File: src/rtl/qsort_pkg.sv
// rtl/qsort_pkg.sv - shared quicksort types and sizing constants
// State encoding is common to the unloader and the sorter controller.
package qsort_pkg;

  typedef enum logic [1:0] {
    IDLE  = 2'd0,
    REQ   = 2'd1,
    CAPT  = 2'd2,
    DRAIN = 2'd3
  } qsort_state_e;

  localparam int DEF_N = 8;
  localparam int DEF_W = 32;

  // Counters must hold the value N itself, not just N-1.
  function automatic int cnt_width(input int n);
    return $clog2(n + 1);
  endfunction

  localparam int CNT_W = cnt_width(DEF_N);

endpackage

File: src/rtl/qsort_unloader_buf.sv
// rtl/qsort_unloader_buf.sv - N x W capture buffer, one write port, one read port
// Contents are don't-care after reset, so the array carries no reset.
module qsort_unloader_buf
  import qsort_pkg::*;
#(
  parameter int N  = DEF_N,
  parameter int W  = DEF_W,
  parameter int AW = $clog2(N)
) (
  input  logic          clk,
  input  logic          we,
  input  logic [AW-1:0] waddr,
  input  logic [W-1:0]  wdata,
  input  logic [AW-1:0] raddr,
  output logic [W-1:0]  rdata
);

  logic [W-1:0] mem [N];

  always_ff @(posedge clk) begin
    if (we) mem[waddr] <= wdata;
  end

  assign rdata = mem[raddr];

endmodule

File: src/rtl/qsort_unloader.sv
// rtl/qsort_unloader.sv - reads sorted words out of the sorter, checks order, streams them out
// Strobe, delayed capture and order check live here; storage is in qsort_unloader_buf.
module qsort_unloader
  import qsort_pkg::*;
#(
  parameter int N      = DEF_N,
  parameter int W      = DEF_W,
  parameter int RD_LAT = 1
) (
  input  logic         clk,
  input  logic         rst_n,
  input  logic         qcomp_i,
  output logic         write_o,
  input  logic [W-1:0] xout_i,
  output logic         m_valid_o,
  input  logic         m_ready_i,
  output logic [W-1:0] m_data_o,
  output logic         m_last_o,
  output logic         busy_o,
  output logic         done_o,
  output logic         order_err_o,
  output logic         overrun_o
);

  localparam int CW = cnt_width(N);
  localparam int AW = $clog2(N);

  qsort_state_e state, state_nxt;

  logic          qcomp_q, rise_q;
  logic [CW-1:0] wr_cnt, cap_cnt;
  logic [AW-1:0] rd_idx;
  logic [W-1:0]  prev, rdata;
  logic          cap_en, start, wr_last, last_cap, rd_last, hs;

  assign start    = (state == IDLE) && rise_q;
  assign wr_last  = (wr_cnt == CW'(N - 1));
  assign last_cap = cap_en && (cap_cnt == CW'(N - 1));
  assign rd_last  = (rd_idx == AW'(N - 1));
  assign hs       = m_valid_o && m_ready_i;

  // The strobe delayed by the sorter's read latency marks valid words on xout_i.
  generate
    if (RD_LAT == 0) begin : g_no_dly
      assign cap_en = write_o;
    end else begin : g_dly
      logic [RD_LAT-1:0] dly;
      always_ff @(posedge clk or negedge rst_n) begin
        if (!rst_n) dly <= '0;
        else        dly <= (dly << 1) | RD_LAT'(write_o);
      end
      assign cap_en = dly[RD_LAT-1];
    end
  endgenerate

  always_ff @(posedge clk or negedge rst_n) begin
    if (!rst_n) state <= IDLE;
    else        state <= state_nxt;
  end

  always_comb begin
    state_nxt = state;
    write_o   = 1'b0;
    m_valid_o = 1'b0;
    m_last_o  = 1'b0;
    m_data_o  = '0;
    busy_o    = (state != IDLE);
    case (state)
      IDLE:  if (rise_q) state_nxt = REQ;
      REQ: begin
        write_o = 1'b1;
        // With zero latency the last word lands as the strobe ends; skip CAPT.
        if (wr_last) state_nxt = last_cap ? DRAIN : CAPT;
      end
      CAPT:  if (last_cap) state_nxt = DRAIN;
      DRAIN: begin
        m_valid_o = 1'b1;
        m_data_o  = rdata;
        m_last_o  = rd_last;
        if (m_ready_i && rd_last) state_nxt = IDLE;
      end
      default: state_nxt = IDLE;
    endcase
  end

  always_ff @(posedge clk or negedge rst_n) begin
    if (!rst_n) begin
      qcomp_q     <= 1'b0;
      rise_q      <= 1'b0;
      wr_cnt      <= '0;
      cap_cnt     <= '0;
      rd_idx      <= '0;
      prev        <= '0;
      done_o      <= 1'b0;
      order_err_o <= 1'b0;
      overrun_o   <= 1'b0;
    end else begin
      qcomp_q <= qcomp_i;
      rise_q  <= qcomp_i & ~qcomp_q;
      done_o  <= hs && rd_last;
      if (rise_q && state != IDLE) overrun_o <= 1'b1;
      if (start) begin
        wr_cnt      <= '0;
        cap_cnt     <= '0;
        rd_idx      <= '0;
        order_err_o <= 1'b0;
      end else begin
        if (write_o) wr_cnt <= wr_cnt + 1'b1;
        if (cap_en) begin
          cap_cnt <= cap_cnt + 1'b1;
          prev    <= xout_i;
          if (cap_cnt != '0 && xout_i < prev) order_err_o <= 1'b1;
        end
        if (hs) rd_idx <= rd_last ? '0 : rd_idx + 1'b1;
      end
    end
  end

  qsort_unloader_buf #(
    .N  (N),
    .W  (W),
    .AW (AW)
  ) u_buf (
    .clk   (clk),
    .we    (cap_en),
    .waddr (cap_cnt[AW-1:0]),
    .wdata (xout_i),
    .raddr (rd_idx),
    .rdata (rdata)
  );

endmodule

File: config.mk
export PLATFORM = asap7
export DESIGN_NAME = qsort_unloader
export DESIGN_NICKNAME = d
export VERILOG_FILES = /design/src/rtl/qsort_pkg.sv /design/src/rtl/qsort_unloader_buf.sv /design/src/rtl/qsort_unloader.sv
export SDC_FILE = /design/constraint.sdc
export NUM_CORES = 1
export LEC_CHECK = 0
export BUFFER_PORTS_ARGS = -buffer_cell BUFx2_ASAP7_75t_R
export CORE_MARGIN = 0.75
export CORE_UTILIZATION = 40
export CORNER = BC
export DETAILED_ROUTE_END_ITERATION = 8
export GPL_TIMING_DRIVEN = 0
export HOLD_SLACK_MARGIN = 15.0
export PLACE_DENSITY = 0.63
export SLEW_MARGIN = 30
export SYNTH_ARGS = -nofsm -noshare
export SYNTH_HDL_FRONTEND = slang
export SYNTH_SLANG_ARGS = --single-unit
File: constraint.sdc
# times in ps, capacitances in fF
create_clock -name clk -period 230 [get_ports clk]
set_input_delay 34.5 -clock clk [delete_from_list [all_inputs] [get_ports clk]]
set_output_delay 34.5 -clock clk [all_outputs]
set_load 2 [all_outputs]
### Word level (Yosys, flattened, before mapping)

Memory sizes are Yosys's and may differ from the RTL's.
Cells that the tools add are included.

| cells by class | value |
|---|---|
| reductions and logical operators | 17 |
| eq/ne operators | 10 |
| bitwise gates (word level) | 3 |
| add/sub/neg operators | 3 |
| order comparisons | 1 |
| mux-type cells | 22 |

Operators by type and width:

| operator | number |
|---|---|
| $lt 32x32->1 | 1 |
| $mux 32 | 1 |
| $mux 4 | 4 |
| $reduce_bool 2->1 | 5 |
| $mux 1 | 9 |
| $mux 3 | 3 |
| $add 4x1->4 const B | 2 |
| $eq 4x3->1 const B | 2 |
| $mux 2 | 4 |
| $ne 2x2->1 const B | 4 |
| $pmux 2 s4 | 1 |
| $logic_and 1x1->1 | 7 |
| $eq 2x2->1 const B | 2 |
| $reduce_and 2->1 | 2 |
| $reduce_and 4->1 | 1 |
| $reduce_bool 4->1 | 1 |
| $add 3x1->3 const B | 1 |
| $eq 3x3->1 const B | 1 |
| $eq 2x1->1 const B | 1 |
| $logic_not 2->1 | 1 |
| $not 1->1 | 2 |
| $and 1x1->1 | 1 |

| word-level totals | value |
|---|---|
| output and inout port bits | 39 |
| register bits | 51 |
| input bits | 36 |
| RAM bits | 256 |
| memories kept | 1 |
| logic and storage cells | 68 |

Memory list:

| name | depth | width | read ports | clocked after memory_dff | write ports | RTL line | text |
|---|---|---|---|---|---|---|---|
| u_buf.mem | 8 | 32 | 1 | 0 | 1 | qsort_unloader_buf.sv:18 | `logic [W-1:0] mem [N];` |

### Depth between registers and ports, before layout

Gate-level depths: netlist of the first run.

| logic depth | value |
|---|---|
| depth in word-level cells | 5 |
| depth in mapped cells | 7 |
| depth with buffers taken out | 6 |

### By module

A second synthesis of the first run with hierarchy kept.

| unflattened totals | value |
|---|---|
| cells, all modules | 1617 |
| area total of the unflattened synthesis | 211.906 sq um |

Modules (own cells, without submodules):

| module | sequential area each (sq um) | area an instance (sq um) | instances | cells each |
|---|---|---|---|---|
| qsort_unloader_buf | 74.650 | 165.833 | 1 | 1298 |
| qsort_unloader | 19.333 | 46.073 | 1 | 319 |

### Worst setup path before layout of the first run

OpenSTA, ideal clock, no wires.

| timing path | value |
|---|---|
| path kind | register to output |
| start | register rd_idx[0] |
| end | output m_data_o[24] |
| arrival | 168.7 ps |
| path buffers | 3 |
| cell stages (with the launch flop) | 8 |
| path slack | 26.8 ps |
| required time | 195.5 ps |
| cell sequence | DFFASRHQNx1 > BUFx2 > BUFx3 > BUFx2 > INVx1 > OA211x2 > AO21x1 > OA211x2 |

| on the way | value |
|---|---|
| longest elaborated chain between the ends | 2 |

Ends and longest elaborated chain:

| element | RTL line | text |
|---|---|---|
| start: declaration | qsort_unloader.sv:32 | `logic [AW-1:0] rd_idx;` |
| start signal: assignment | qsort_unloader.sv:114 | `if (hs) rd_idx <= rd_last ? '0 : rd_idx + 1'b1;` |
| $mem_v2 8x32 | -- |  |
| $mux 32 | qsort_unloader.sv:68 | `case (state)` |
| end: declaration | qsort_unloader.sv:17 | `output logic [W-1:0] m_data_o,` |

Every way passes these cells.

### Worst setup path after layout of the first run

Ends and elaborated chain as after synthesis.

==> impl.org, run 1 <==
** Outcome
- The flow ran to the end, but the final reports show violations.
- The final reports fail on negative setup slack.

** Yosys
- Synth Area per Inst :: approximately 0.13 sq um
- After synthesis, the largest area contributor takes up around a third of total cell area.
- Share of flip-flops with an asynchronous set or reset after synthesis :: 16.61%
- Number of instances in the synthesized netlist :: 1,680
- Number of flip-flops and latches in the synthesized netlist :: 307
- Synth area leaders :: DFFHQNx1_ASAP7_75t_R 35%, AO21x1_ASAP7_75t_R 12%, NOR2x1_ASAP7_75t_R 11%
- Distinct cells, synth :: 34
- Sequential cell area fraction in the yosys report :: a little over two fifths
- Cell area after synthesis :: 213.8 sq um
- In the post-synthesis netlist, the cell with the most instances is AO21x1_ASAP7_75t_R.
- Counting instances in the post-synthesis netlist gives the leading cell types as 298 x AO21x1_ASAP7_75t_R, 268 x NOR2x1_ASAP7_75t_R, 256 x DFFHQNx1_ASAP7_75t_R.
- Summed over all instances, the cell type with the most area after synthesis is DFFHQNx1_ASAP7_75t_R.
- Dominant synthesized flop cell :: DFFHQNx1_ASAP7_75t_R
- For this run, the number of Yosys warnings is 1.

** Clock tree
- Count of clock tree sinks :: about 300
- Number of CTS-inserted buffers :: 18
- TritonCTS built the clock tree.
- Clock slew at the register clock pins of the worst setup and hold paths :: about 14 ps
- For the worst-skew pair, the clock arrives at the later sink with an insertion delay of roughly 69 ps.
- Maximum root-to-sink buffer count :: 3
- CTS built an H-tree with a depth of 1.
- The tree is rooted in a BUFx8_ASAP7_75t_R.

** Floorplan
- Initial Util :: 40.31%
- The die covers 606.0 sq um.
- X dimension of the die :: approximately 25 microns
- Vert. Die Dim :: 24.62 microns
- Boundary Pins :: 75
- The region available for standard cell placement spans around 530 sq um.
- Row generation in the floorplan step produced 85 rows.

** Pwr
- Net switching component of the power :: ~3.6 mW
- In this run switching power makes up ~34% of total power.
- In this run the power density over the cells is approximately 44,000 mW/mm^2.
- Of the total power, the clock network draws 14.6%.
- Leakage Power :: 155.3 nW
- Maximum vdd drop :: approximately 10 mV
- Register share of total power :: ~39%
- Combinational logic burns between 40% and 50% of the power.
- Internal power comes to 7.037 mW.

** Worst setup path
- For flop-to-flop paths, the worst setup slack is approximately 9.6 ps.
- By startpoint and endpoint, the worst setup path is classified as reg2out.
- In this run the worst path has a maximum fanout of 7.
- For the worst setup path, the data arrival time is ~260 ps.
- The worst setup path is captured at a primary output.
- Capture point of the worst reg-to-reg path :: order_err_o$_DFFE_PN0P_
- The worst register-to-register path has a depth of 6.
- For the worst setup path, the data required time is about 200 ps.
- Startpoint kind of the worst setup timing path :: register
- Worst flop-to-flop path startpoint :: prev[31]$_DFFE_PN0P_

** Drt
- Via-to-Cell Ratio :: ~7.5
- Routed vias :: ~16,000
- Summed over all layers, the routed wires come to roughly 5300 microns.
- Average wire per standard cell :: roughly 2.5 microns
- For this run, the detailed router's first-pass iteration total came to 4.
- For this block, the initial DRC count from the detailed router was ~310.
- Post-route DRC :: 0
- The detail route stage leaves a number of antenna-violating nets equal to 0.

** GRT
- Number of global-route vias before repair :: approximately 14,000
- In the global route stage, M3 resource usage came out at 21.47%.
- Global routing usage on M4 :: roughly 1.4%
- Layer with the highest usage :: M2
- Entering global routing, the biggest net connects 52 pins.
- GRT Total Usage :: roughly 10%
- For this run, global-route usage on M2 was measured as approximately 25%.
- The first global-routing pass estimated about 7700 microns of wire.
- For this run the aggregate overflow at the end of global routing stands at 0.

** Worst hold path
- For hold timing, the worst endpoint is prev[25]$_DFFE_PN0P_.
- In this run the most critical hold path is launched from xout_i[25].
- Hold Crit Depth :: 4
- The tightest min-delay check is of the in2reg type.

** Placed design
- Port Buffer Count :: 72
- GPL Wtd Cong :: about 0.57
- After detailed placement, the total cell area comes to about 230 sq um.
- The wire-length estimate of the detail-placed layout is 3614 microns.

** Cells and area
- The area growth from synthesis to layout is 13.61%.
- For this run, the share of the core covered by cells in the final layout is between 40% and 50%.
- Layout cell share with drive strength beyond 1 :: 28.84%
- Storage element area :: between 90 and 100 sq um
- After routing the design area is 242.9 sq um.
- Number of inserted filler cells in the final layout :: ~2,700
- Total number of nets in the final design :: 1,931
- Multi-input gate area in the final layout :: around 100 sq um
- Antenna cells :: 0

** Timing
- The worst pin sits at a relative slew slack of a little under two fifths.
- Min cycle time layout :: approximately 290 ps
- Max Transition Viols Final :: 0
- Final hold slack :: 16.45 ps
- Total count of hold-check failures in the final report :: 0
- Based on the critical path, the design can be clocked at up to 3.435 GHz.
- Fraction of the cycle the final worst path needs :: 126.6%
- Setup repair after global routing missed its margin :: yes
- Total setup violations reported at the end of the flow :: 34
- Final setup margin :: -61.16 ps
- Least-Margin Pin Slew :: around 200 ps
- Across the routed clock network, the largest skew measured is around 6.1 ps.

** Run
- Max Cap Violations :: 0
flip-flops by register name, indices dropped and copies added (netlist names), 2 cells and up:
signal / cells
u_buf.mem: 256
state: 2
cap_cnt: 4
prev: 32
wr_cnt: 4
rd_idx: 3
power by group through the flow:
stage          Clock [mW]  Sequential, mW  Combinational (mW)
4_1_cts              1.56            4.18                4.77
3_3_place_gp            0            4.24                4.37
5_1_grt              1.62            4.22                5.08
6_report             1.55            4.18                4.89
2_1_floorplan           0            4.19                3.75
3_5_place_dp            0            4.25                4.39
critical path, cell delays in order, from the launching register on:
cell,delay [ps]
DFFASRHQNx1_ASAP7_75t_R,45
BUFx6f_ASAP7_75t_R,21
BUFx12f_ASAP7_75t_R,16
BUFx12f_ASAP7_75t_R,14
OA211x2_ASAP7_75t_R,22
OR3x1_ASAP7_75t_R,22
OA211x2_ASAP7_75t_R,30
BUFx3_ASAP7_75t_R,15
layer usage:
| layer | wire length [microns] | part of all wire (%) |
|---|---|---|
| M7 | 0 | 0 |
| M6 | 0 | 0 |
| M5 | 89 | 1.7 |
| M4 | 434 | 8.2 |
| M3 | 2591 | 49 |
| M2 | 2152 | 41 |
per-stage QoR:
step	cells	setup slack, ps	setup TNS (ps)	total power, mW
6_report	2077	-61.16	-1888	10.62
5_1_grt	2077	-68.26	-2151	10.92
4_1_cts	2070	-62.34	-1944	10.51
3_5_place_dp	1972	-17.13	-449.0	8.649
3_3_place_gp	1972	-17.06	-453.6	8.617
2_1_floorplan	1730	26.76	0	7.948
worst max-delay path by stage:
| stage | cells past startpoint | slack [ps] | start | to |
|---|---|---|---|---|
| final | 7 | -61 | rd_idx[0]$_DFFE_PN0P_ | m_data_o[24] |
| after CTS | 8 | -62 | rd_idx[0]$_DFFE_PN0P_ | m_data_o[3] |
| after global routing | 8 | -68 | rd_idx[0]$_DFFE_PN0P_ | m_data_o[22] |
| after floorplan | 7 | 27 | rd_idx[0]$_DFFE_PN0P_ | m_data_o[24] |
| after global placement | 6 | -17 | rd_idx[1]$_DFFE_PN0P_ | m_data_o[10] |
| after detailed placement | 6 | -17 | rd_idx[1]$_DFFE_PN0P_ | m_data_o[10] |
timing repair:
action | 4_1_cts | 5_1_grt
endpoints found under the hold margin | 313 | 3
gates resized for setup | 88 | 28
gates cloned | 5 | 5
pin swaps | 2 | 6
endpoints found under the setup margin | 34 | 34
setup buffers | 9 | 0
hold buffers | 52 | 2
cell families (layout without fill, tap and decap cells):
logic type               after synthesis  after routing  synth area share, %
AO/OA/AOI/OAI                        465            465                21.49
XOR/XNOR                              26             26                1.985
adder cells (fa/ha/maj)                1              1              0.06138
buffers and inverters                299            476                8.477
flip-flops                           307            307                43.96
other                                  1             51              0.02046
AND/OR/NAND/NOR                      581            581                24.01
cell usage in the layout (no fill, tap or decap), types with 8 or more instances in the layout:
master and n:
AO21x1_ASAP7_75t_R 298, NOR2x1_ASAP7_75t_R 268, DFFHQNx1_ASAP7_75t_R 256, BUFx2_ASAP7_75t_R 205
INVx1_ASAP7_75t_R 146, OA211x2_ASAP7_75t_R 137, NAND2x1_ASAP7_75t_R 133, OR3x1_ASAP7_75t_R 69
BUFx3_ASAP7_75t_R 54, DFFASRHQNx1_ASAP7_75t_R 51, TIEHIx1_ASAP7_75t_R 51, AND2x2_ASAP7_75t_R 44
AND3x1_ASAP7_75t_R 43, BUFx6f_ASAP7_75t_R 18, BUFx16f_ASAP7_75t_R 16, BUFx12f_ASAP7_75t_R 12
XOR2x2_ASAP7_75t_R 12, XNOR2x2_ASAP7_75t_R 9, BUFx4f_ASAP7_75t_R 8
layout make-up:
cell class / instances / share of cell area, %
clock inverters: 8 / 0.2761
flip-flops and latches: 307 / 38.70
plain buffers: 151 / 5.997
tie cells: 51 / 0.9185
inverters: 148 / 2.695
clock buffers: 24 / 2.653
multi-input cells: 1073 / 41.90
repair buffers: 144 / 4.802
repair inverters: 1 / 0.01801
well taps: 170 / 2.041
No activity file was read; power rests on OpenSTA's default activity.
==> run 2, diff against run 1 <==
BUFFER_PORTS_ARGS = -buffer_cell BUFx4_ASAP7_75t_R   (was -buffer_cell BUFx2_ASAP7_75t_R)
==> impl.org, run 2 (synthesis results as in run 1) <==
** Pwr
- After layout, the design draws a total of 10.87 mW.
- Leakage Power :: approximately 160 nW
- Power spread over the standard cell area amounts to about 44,000 mW/mm^2.
- Maximum vdd drop :: 12.61 mV

** Drt
- Via-to-Cell Ratio :: 7.500
- In the routed design, unresolved DRC markers number 0.
- Iteration-0 DRC count of the detailed router :: roughly 350
- For this block, the via count after detailed routing is around 16,000.
- The final layout contains routed wiring with a total length of approximately 5300 microns.
- Antenna violation net count after detailed routing :: 0
- After detailed routing, the average wire length per cell comes to about 2.5 microns.
- For this run, the detailed router's first-pass iteration total came to 4.

** Floorplan
- Die footprint :: about 610 sq um
- Vert. Die Dim :: roughly 25 microns
- The initialized floorplan defines 85 standard-cell rows.
- For this configuration, the core starts out at a cell density of 40.31%.
- X dimension of the die :: 24.62 microns
- 75 I/O pins were placed.
- Std-Cell Core Area :: between 500 and 600 sq um

** Worst setup path
- For this design, the slowest cell found on the critical path is DFFASRHQNx1_ASAP7_75t_R.
- The worst setup path is launched from a register.
- Cell occurring most often along the worst timing path :: BUFx12f_ASAP7_75t_R
- Data arrives at the worst endpoint at 262 ps.
- STA puts the critical path data required time at a little under 200 ps.
- In this design, the stage delay of the slowest critical-path cell is around 45 ps.
- Largest fanout on the critical path :: 10
- Buffers & Inverters on Critical Path :: 4
- On the critical path the largest part of the delay comes from buffers and inverters.
- The worst setup path is captured at a primary output.
- Cell-by-cell listing of the critical path :: BUFx6f > BUFx12f > BUFx12f > NAND2x1 > OA211x2 > OR3x1 > AND3x1 > BUFx4
- The worst setup path is of the reg2out kind.

** GRT
- First-pass GRT wire length :: 7794 microns
- The number of global-route vias before repair is 13,840.
- Entering global routing, the biggest net connects 52 pins.
- Global routing consumed, over all layers together, approximately a tenth of the routing resources.
- The total overflow left after global routing is 0.

** Timing
- Worst clock skew on the final layout :: between 8 and 9 ps
- The smallest clock period supported by the final layout is computed as 296.4 ps.
- Setup repair after global routing could not meet its margin everywhere.
- Once routing completed, OpenROAD measured the worst setup slack at -66.45 ps.
- Rel. slew slack :: 36.48%
- Total count of hold-check failures in the final report :: 0
- The final critical path takes up 128.9% of the cycle.
- Max Transition Viols Final :: 0
- Based on the critical path, the design can be clocked at up to approximately 3.4 GHz.
- Setup violations remaining at the end of the flow were counted as 33.
- Least-Margin Pin Slew :: between 200 and 250 ps
- Adding up every negative setup slack in the final design gives -1992 ps.

** Cells and area
- Top flop regs :: u_buf.mem x256, prev x32
- Leaving out fill and tap cells, the most frequent cell in the layout is AO21x1_ASAP7_75t_R.
- Layout cell share with drive strength beyond 1 :: between 20% and 30%
- Antenna cells :: 0
- Number of flip-flops under the largest register name :: approximately 260
- For this run, the number of standard cells in the final layout without fillers is approximately 2,100.
- The register with the most flip-flops in the final layout is u_buf.mem.
- Most frequent cells in the layout :: 298 x AO21x1_ASAP7_75t_R, 268 x NOR2x1_ASAP7_75t_R, 256 x DFFHQNx1_ASAP7_75t_R
- Area growth from synthesis to final layout :: 15.06%
- Total number of nets in the final design :: approximately 1,900
- Measured on the finished design, the core utilization comes to between 40% and 50%.

** Clock tree
- CTS saw roughly 300 sinks.
- CTS tree :: built
- Clock slew at the register clock pins of the worst setup and hold paths :: approximately 20 ps
- Maximum root-to-sink buffer count :: 3
- Depth of the CTS H-tree :: 1
- In this run the clock root is driven by a BUFx8_ASAP7_75t_R.
- In this run, CTS created clock tree buffers numbering 18.
- Clock network latency to the later pin of the worst-skew pair :: approximately 70 ps

** Placed design
- After legalization and detailed placement, the total HPWL measured about 3600 microns.
- Port Buffer Count :: between 70 and 80
- Instance count after placement with tap cells included :: a little under 2,000
- GPL Wtd Cong :: about 0.57

** Outcome
- The checks that failed: negative setup slack.
- Result of the run :: complete, but fails checks

** Worst hold path
- Tightest Hold Check Type :: in2reg

** Run
- Max Cap Violations :: 0
[run 2: cell count changes in the layout (fill, tap and decap cells not counted), moves of 3 or more]
cell	change
AND3x1_ASAP7_75t_R	-3
AND3x2_ASAP7_75t_R	+3
BUFx12f_ASAP7_75t_R	+4
BUFx2_ASAP7_75t_R	-73
BUFx4_ASAP7_75t_R	+42
BUFx4f_ASAP7_75t_R	+24
[run 2: per-stage QoR]
stage	instance area (sq um)	setup slack, ps	hold slack, ps
2_1_floorplan	216.0	26.76	17.60
3_3_place_gp	228.3	-20.66	40.50
3_5_place_dp	228.3	-22.40	41.26
4_1_cts	244.3	-60.75	16.50
5_1_grt	246.0	-71.16	17.18
6_report	246.0	-66.45	18.83
[run 2: what timing repair did]
item	CTS	global route
pin swaps	13	7
setup endpoints to repair	34	35
hold buffers	46	0
setup buffers	9	7
cloned	4	5
endpoints found under the hold margin	310	0
resized for setup	123	26
[run 2: worst register-to-register path, delay by kind of cell (launching register included)]
kind	cells	stage delay (ps)
XOR/XNOR	1	25
AO/OA/AOI/OAI	1	28
AND/OR/NAND/NOR	4	111
flip-flops	1	53
[run 2: power by group]
group	switching (mW)	internal [mW]	leakage, nW
clock	0.758	0.797	6.87
sequential	0.706	3.58	47.3
combinational	2.15	2.88	105
total	3.62	7.25	159
[run 2: per-layer routing]
metal	global-route usage (%)	routed length (microns)	vias up
M2	24.93	2183	8712
M1	-	-	5885
M6	0	0	0
M7	0	0	-
M5	1.335	93	2
M3	21.25	2573	865
M4	1.589	405	90
[run 2: final cells by class]
type / count / area [sq um]
flip-flops and latches: 307 / 93.98
multi-input cells: 1073 / 101.8
well taps: 170 / 4.957
plain buffers: 150 / 14.70
fillers: 2657 / 284.4
clock inverters: 8 / 0.9623
repair buffers: 142 / 14.35
repair inverters: 1 / 0.04374
inverters: 148 / 6.561
clock buffers: 24 / 6.386
tie cells: 51 / 2.231
[run 2: path summary, 6_finish.rpt]
path | from | end | slack, ps | depth (start not counted)
max | rd_idx[0]$_DFFE_PN0P_ | m_data_o[25] | -66 | 8
min | xout_i[20] | u_buf.mem[6][20]$_DFFE_PP_ | 19 | 4
max reg2reg | prev[31]$_DFFE_PN0P_ | order_err_o$_DFFE_PN0P_ | 7 | 6
min reg2reg | qcomp_q$_DFF_PN0_ | rise_q$_DFF_PN0_ | 37 | 1
max in group asynchronous | rst_n | prev[11]$_DFFE_PN0P_ | 152 | 3
min in group asynchronous | rst_n | prev[24]$_DFFE_PN0P_ | 28 | 3
==> run 3, diff against run 2 <==
CORE_MARGIN = 2   (was 0.75)
clock period = 330 ps   (was 230 ps; I/O delays follow)
==> impl.org, run 3 (synthesis results as in run 1) <==
** Worst setup path
- R2R Setup Slk :: roughly 130 ps
- Data on the critical path is required at its endpoint by 281 ps.
- Kind of critical path :: reg2out
- The worst setup path is captured at a primary output.
- In this run the worst path has a maximum fanout of 10.
- Cell-by-cell listing of the critical path :: OR2x2 > INVx1 > BUFx2 > AND3x1 > BUFx4
- Crit path max-delay family :: buffers and inverters
- Worst flop-to-flop path startpoint :: state[1]$_DFFE_PN0P_
- The most critical setup path has its startpoint at state[1]$_DFFE_PN0P_.
- Worst stage delay on the critical path :: between 50 and 60 ps
- Buffers & Inverters on Critical Path :: 3
- On the critical path, the stage with the largest delay is an instance of DFFASRHQNx1_ASAP7_75t_R.
- Startpoint kind of the worst setup timing path :: register
- Data on the critical path arrives at its endpoint at 273 ps.

** Drt
- Average wire per standard cell :: 2.594 microns
- Via-to-Cell Ratio :: 7.521
- Aggregate routed wire length :: 5235 microns
- Number of search-and-repair iterations in the first detailed-routing pass :: 4
- Post-route DRC :: 0
- The count of nets left with antenna violations once routing finished came out at 0.
- The first routing iteration left 360 violations.
- Routed vias :: between 15,000 and 20,000

** Clock tree
- Clk root buf :: BUFx8_ASAP7_75t_R
- CTS tree :: built
- Clock slew at the register clock pins of the worst setup and hold paths :: 12 ps
- CTS built an H-tree with a depth of 1.
- The clock passes through at most 3 buffers.
- CTS saw approximately 310 sinks.
- At the later pin of the worst-skew pair, clock insertion delay measures roughly 68 ps.
- Number of CTS-inserted buffers :: 18

** Run
- Max Cap Violations :: 0

** GRT
- The number of global-route vias before repair was 13,300.
- The total overflow left after global routing is 0.
- Entering global routing, the biggest net connects 41 pins.
- In the global route stage, overall resource usage came out at under 10%.
- First-pass GRT wire length :: roughly 7700 microns

** Cells and area
- Area growth from synthesis to final layout :: 10.70%
- More flip-flops sit in one register than any other, and that register is u_buf.mem.
- Antenna cells :: 0
- Number of flip-flops under the largest register name :: 256
- Most frequent cells in the layout :: 298 x AO21x1_ASAP7_75t_R, 268 x NOR2x1_ASAP7_75t_R, 256 x DFFHQNx1_ASAP7_75t_R
- Total number of nets in the final design :: between 1,500 and 2,000
- Layout cell share with drive strength beyond 1 :: about a quarter
- In the final layout, the multi-input gates occupy just over 100 sq um.
- Number of inserted filler cells in the final layout :: around 2,700
- The largest registers in the layout are u_buf.mem x256, prev x32.
- In the final layout, flip-flops and latches occupy approximately 94 sq um.
- Leaving out fill and tap cells, the most frequent cell in the layout is AO21x1_ASAP7_75t_R.

** Floorplan
- The core region is 529.2 sq um.
- In this run the count of I/O pins placed on the die edge is 75.
- In this run the horizontal extent of the chip is 27.12 microns.
- The initial utilization of the core area, before any placement, comes to between 40% and 50%.
- Measured along the y axis, the die boundary spans 27.12 microns.
- In this run the core area contains 85 standard-cell rows.
- Die footprint :: between 700 and 800 sq um

** Timing
- Fraction of the cycle the final worst path needs :: between 90% and 100%
- Rel. slew slack :: 50.33%
- At the pin with the least slew margin, the transition time is about 160 ps.
- The final count of pins violating max slew is 0.
- Fin Setup TNS :: 0 ps
- Min cycle time layout :: around 320 ps
- Worst clock skew on the final layout :: 6.254 ps
- Setup slack on the critical path of the routed design comes to 7.564 ps.
- The number of failing hold endpoints at the final stage was 0.
- Setup repair after global routing could not meet its margin everywhere.
- Total setup violations reported at the end of the flow :: 0
- Maximum clock frequency :: a little over 3 GHz

** Worst hold path
- Critical hold path startpoint :: m_ready_i
- Tightest Hold Check Type :: in2reg

** Pwr
- The design draws about 7.2 mW.
- Dividing total power by cell area gives a power density of 30,300 mW/mm^2.
- Leakage Power :: 150.3 nW
- Maximum vdd drop :: between 6 and 7 mV

** Placed design
- OpenSTA, run right after detailed placement, puts the worst setup slack at between 50 and 60 ps.
- Placed wire-length estimate after detailed placement :: 3686 microns
- GPL Wtd Cong :: roughly 0.58
- The count of buffers added on input and output ports is between 70 and 80.

** Outcome
- The flow ran to the end, and the final reports show no timing, DRC or antenna violations.
run 3: cell types whose count changed in the layout (fill, tap and decap cells not counted), moves of 4 or more:
cell                 previous run  this run
BUFx2_ASAP7_75t_R             132       119
BUFx12f_ASAP7_75t_R            16         0
INVx3_ASAP7_75t_R               4         0
BUFx4f_ASAP7_75t_R             32         9
BUFx6f_ASAP7_75t_R             18         1
BUFx3_ASAP7_75t_R              54        45
BUFx4_ASAP7_75t_R              42        73
run 3: layer usage:
metal / vias to the layer above / track usage, % / routed length (microns)
M2: 8500 / 20.25 / 2132
M5: 0 / 1.697 / 145
M7: - / 0 / 0
M3: 800 / 16.88 / 2503
M6: 0 / 0 / 0
M4: 104 / 1.560 / 453
M1: 5774 / - / -
run 3: layout make-up:
class / count / area share, %
plain buffers: 151 / 4.990
clock inverters: 2 / 0.09241
multi-input cells: 1073 / 42.95
clock buffers: 30 / 2.902
inverters: 148 / 2.741
flip-flops and latches: 307 / 39.71
tie cells: 51 / 0.9426
well taps: 170 / 2.095
repair buffers: 86 / 3.579
run 3: timing repair:
item	CTS	global route
resized for setup	1	8
endpoints found under the setup margin	32	17
hold endpoints to repair	72	0
hold buffers	11	0
setup buffers	3	0
run 3: worst paths after layout:
| check | end | cells past startpoint |
|---|---|---|
| setup reg to reg | prev[11]$_DFFE_PN0P_ | 7 |
| min in group asynchronous | order_err_o$_DFFE_PN0P_ | 3 |
| hold / removal | done_o$_DFF_PN0_ | 4 |
| max in group asynchronous | prev[0]$_DFFE_PN0P_ | 4 |
| setup / recovery | m_data_o[19] | 5 |
| hold reg to reg | rise_q$_DFF_PN0_ | 1 |
run 3: through the flow:
step	util (%)	hold slack [ps]	cell area, sq um	std cells
floorplan	-	32.60	216.0	1730
global placement	43.14	40.38	228.3	1972
detailed placement	43.14	40.65	228.3	1972
CTS	44.69	16.21	236.5	2018
global route	44.72	16.57	236.7	2018
finish	44.72	18.85	236.7	2018
run 3: worst register-to-register path, delay by kind of cell (launching register included):
family,cells,stage delay [ps]
buf+inv,2,50
flops,1,54
compound gates,1,17
simple gates,4,73
run 3: where the power goes:
part	internal (mW)	switching (mW)	leakage (nW)
registers	2.44	0.474	47.3
clock network	0.568	0.506	6.77
logic	1.75	1.43	96.3
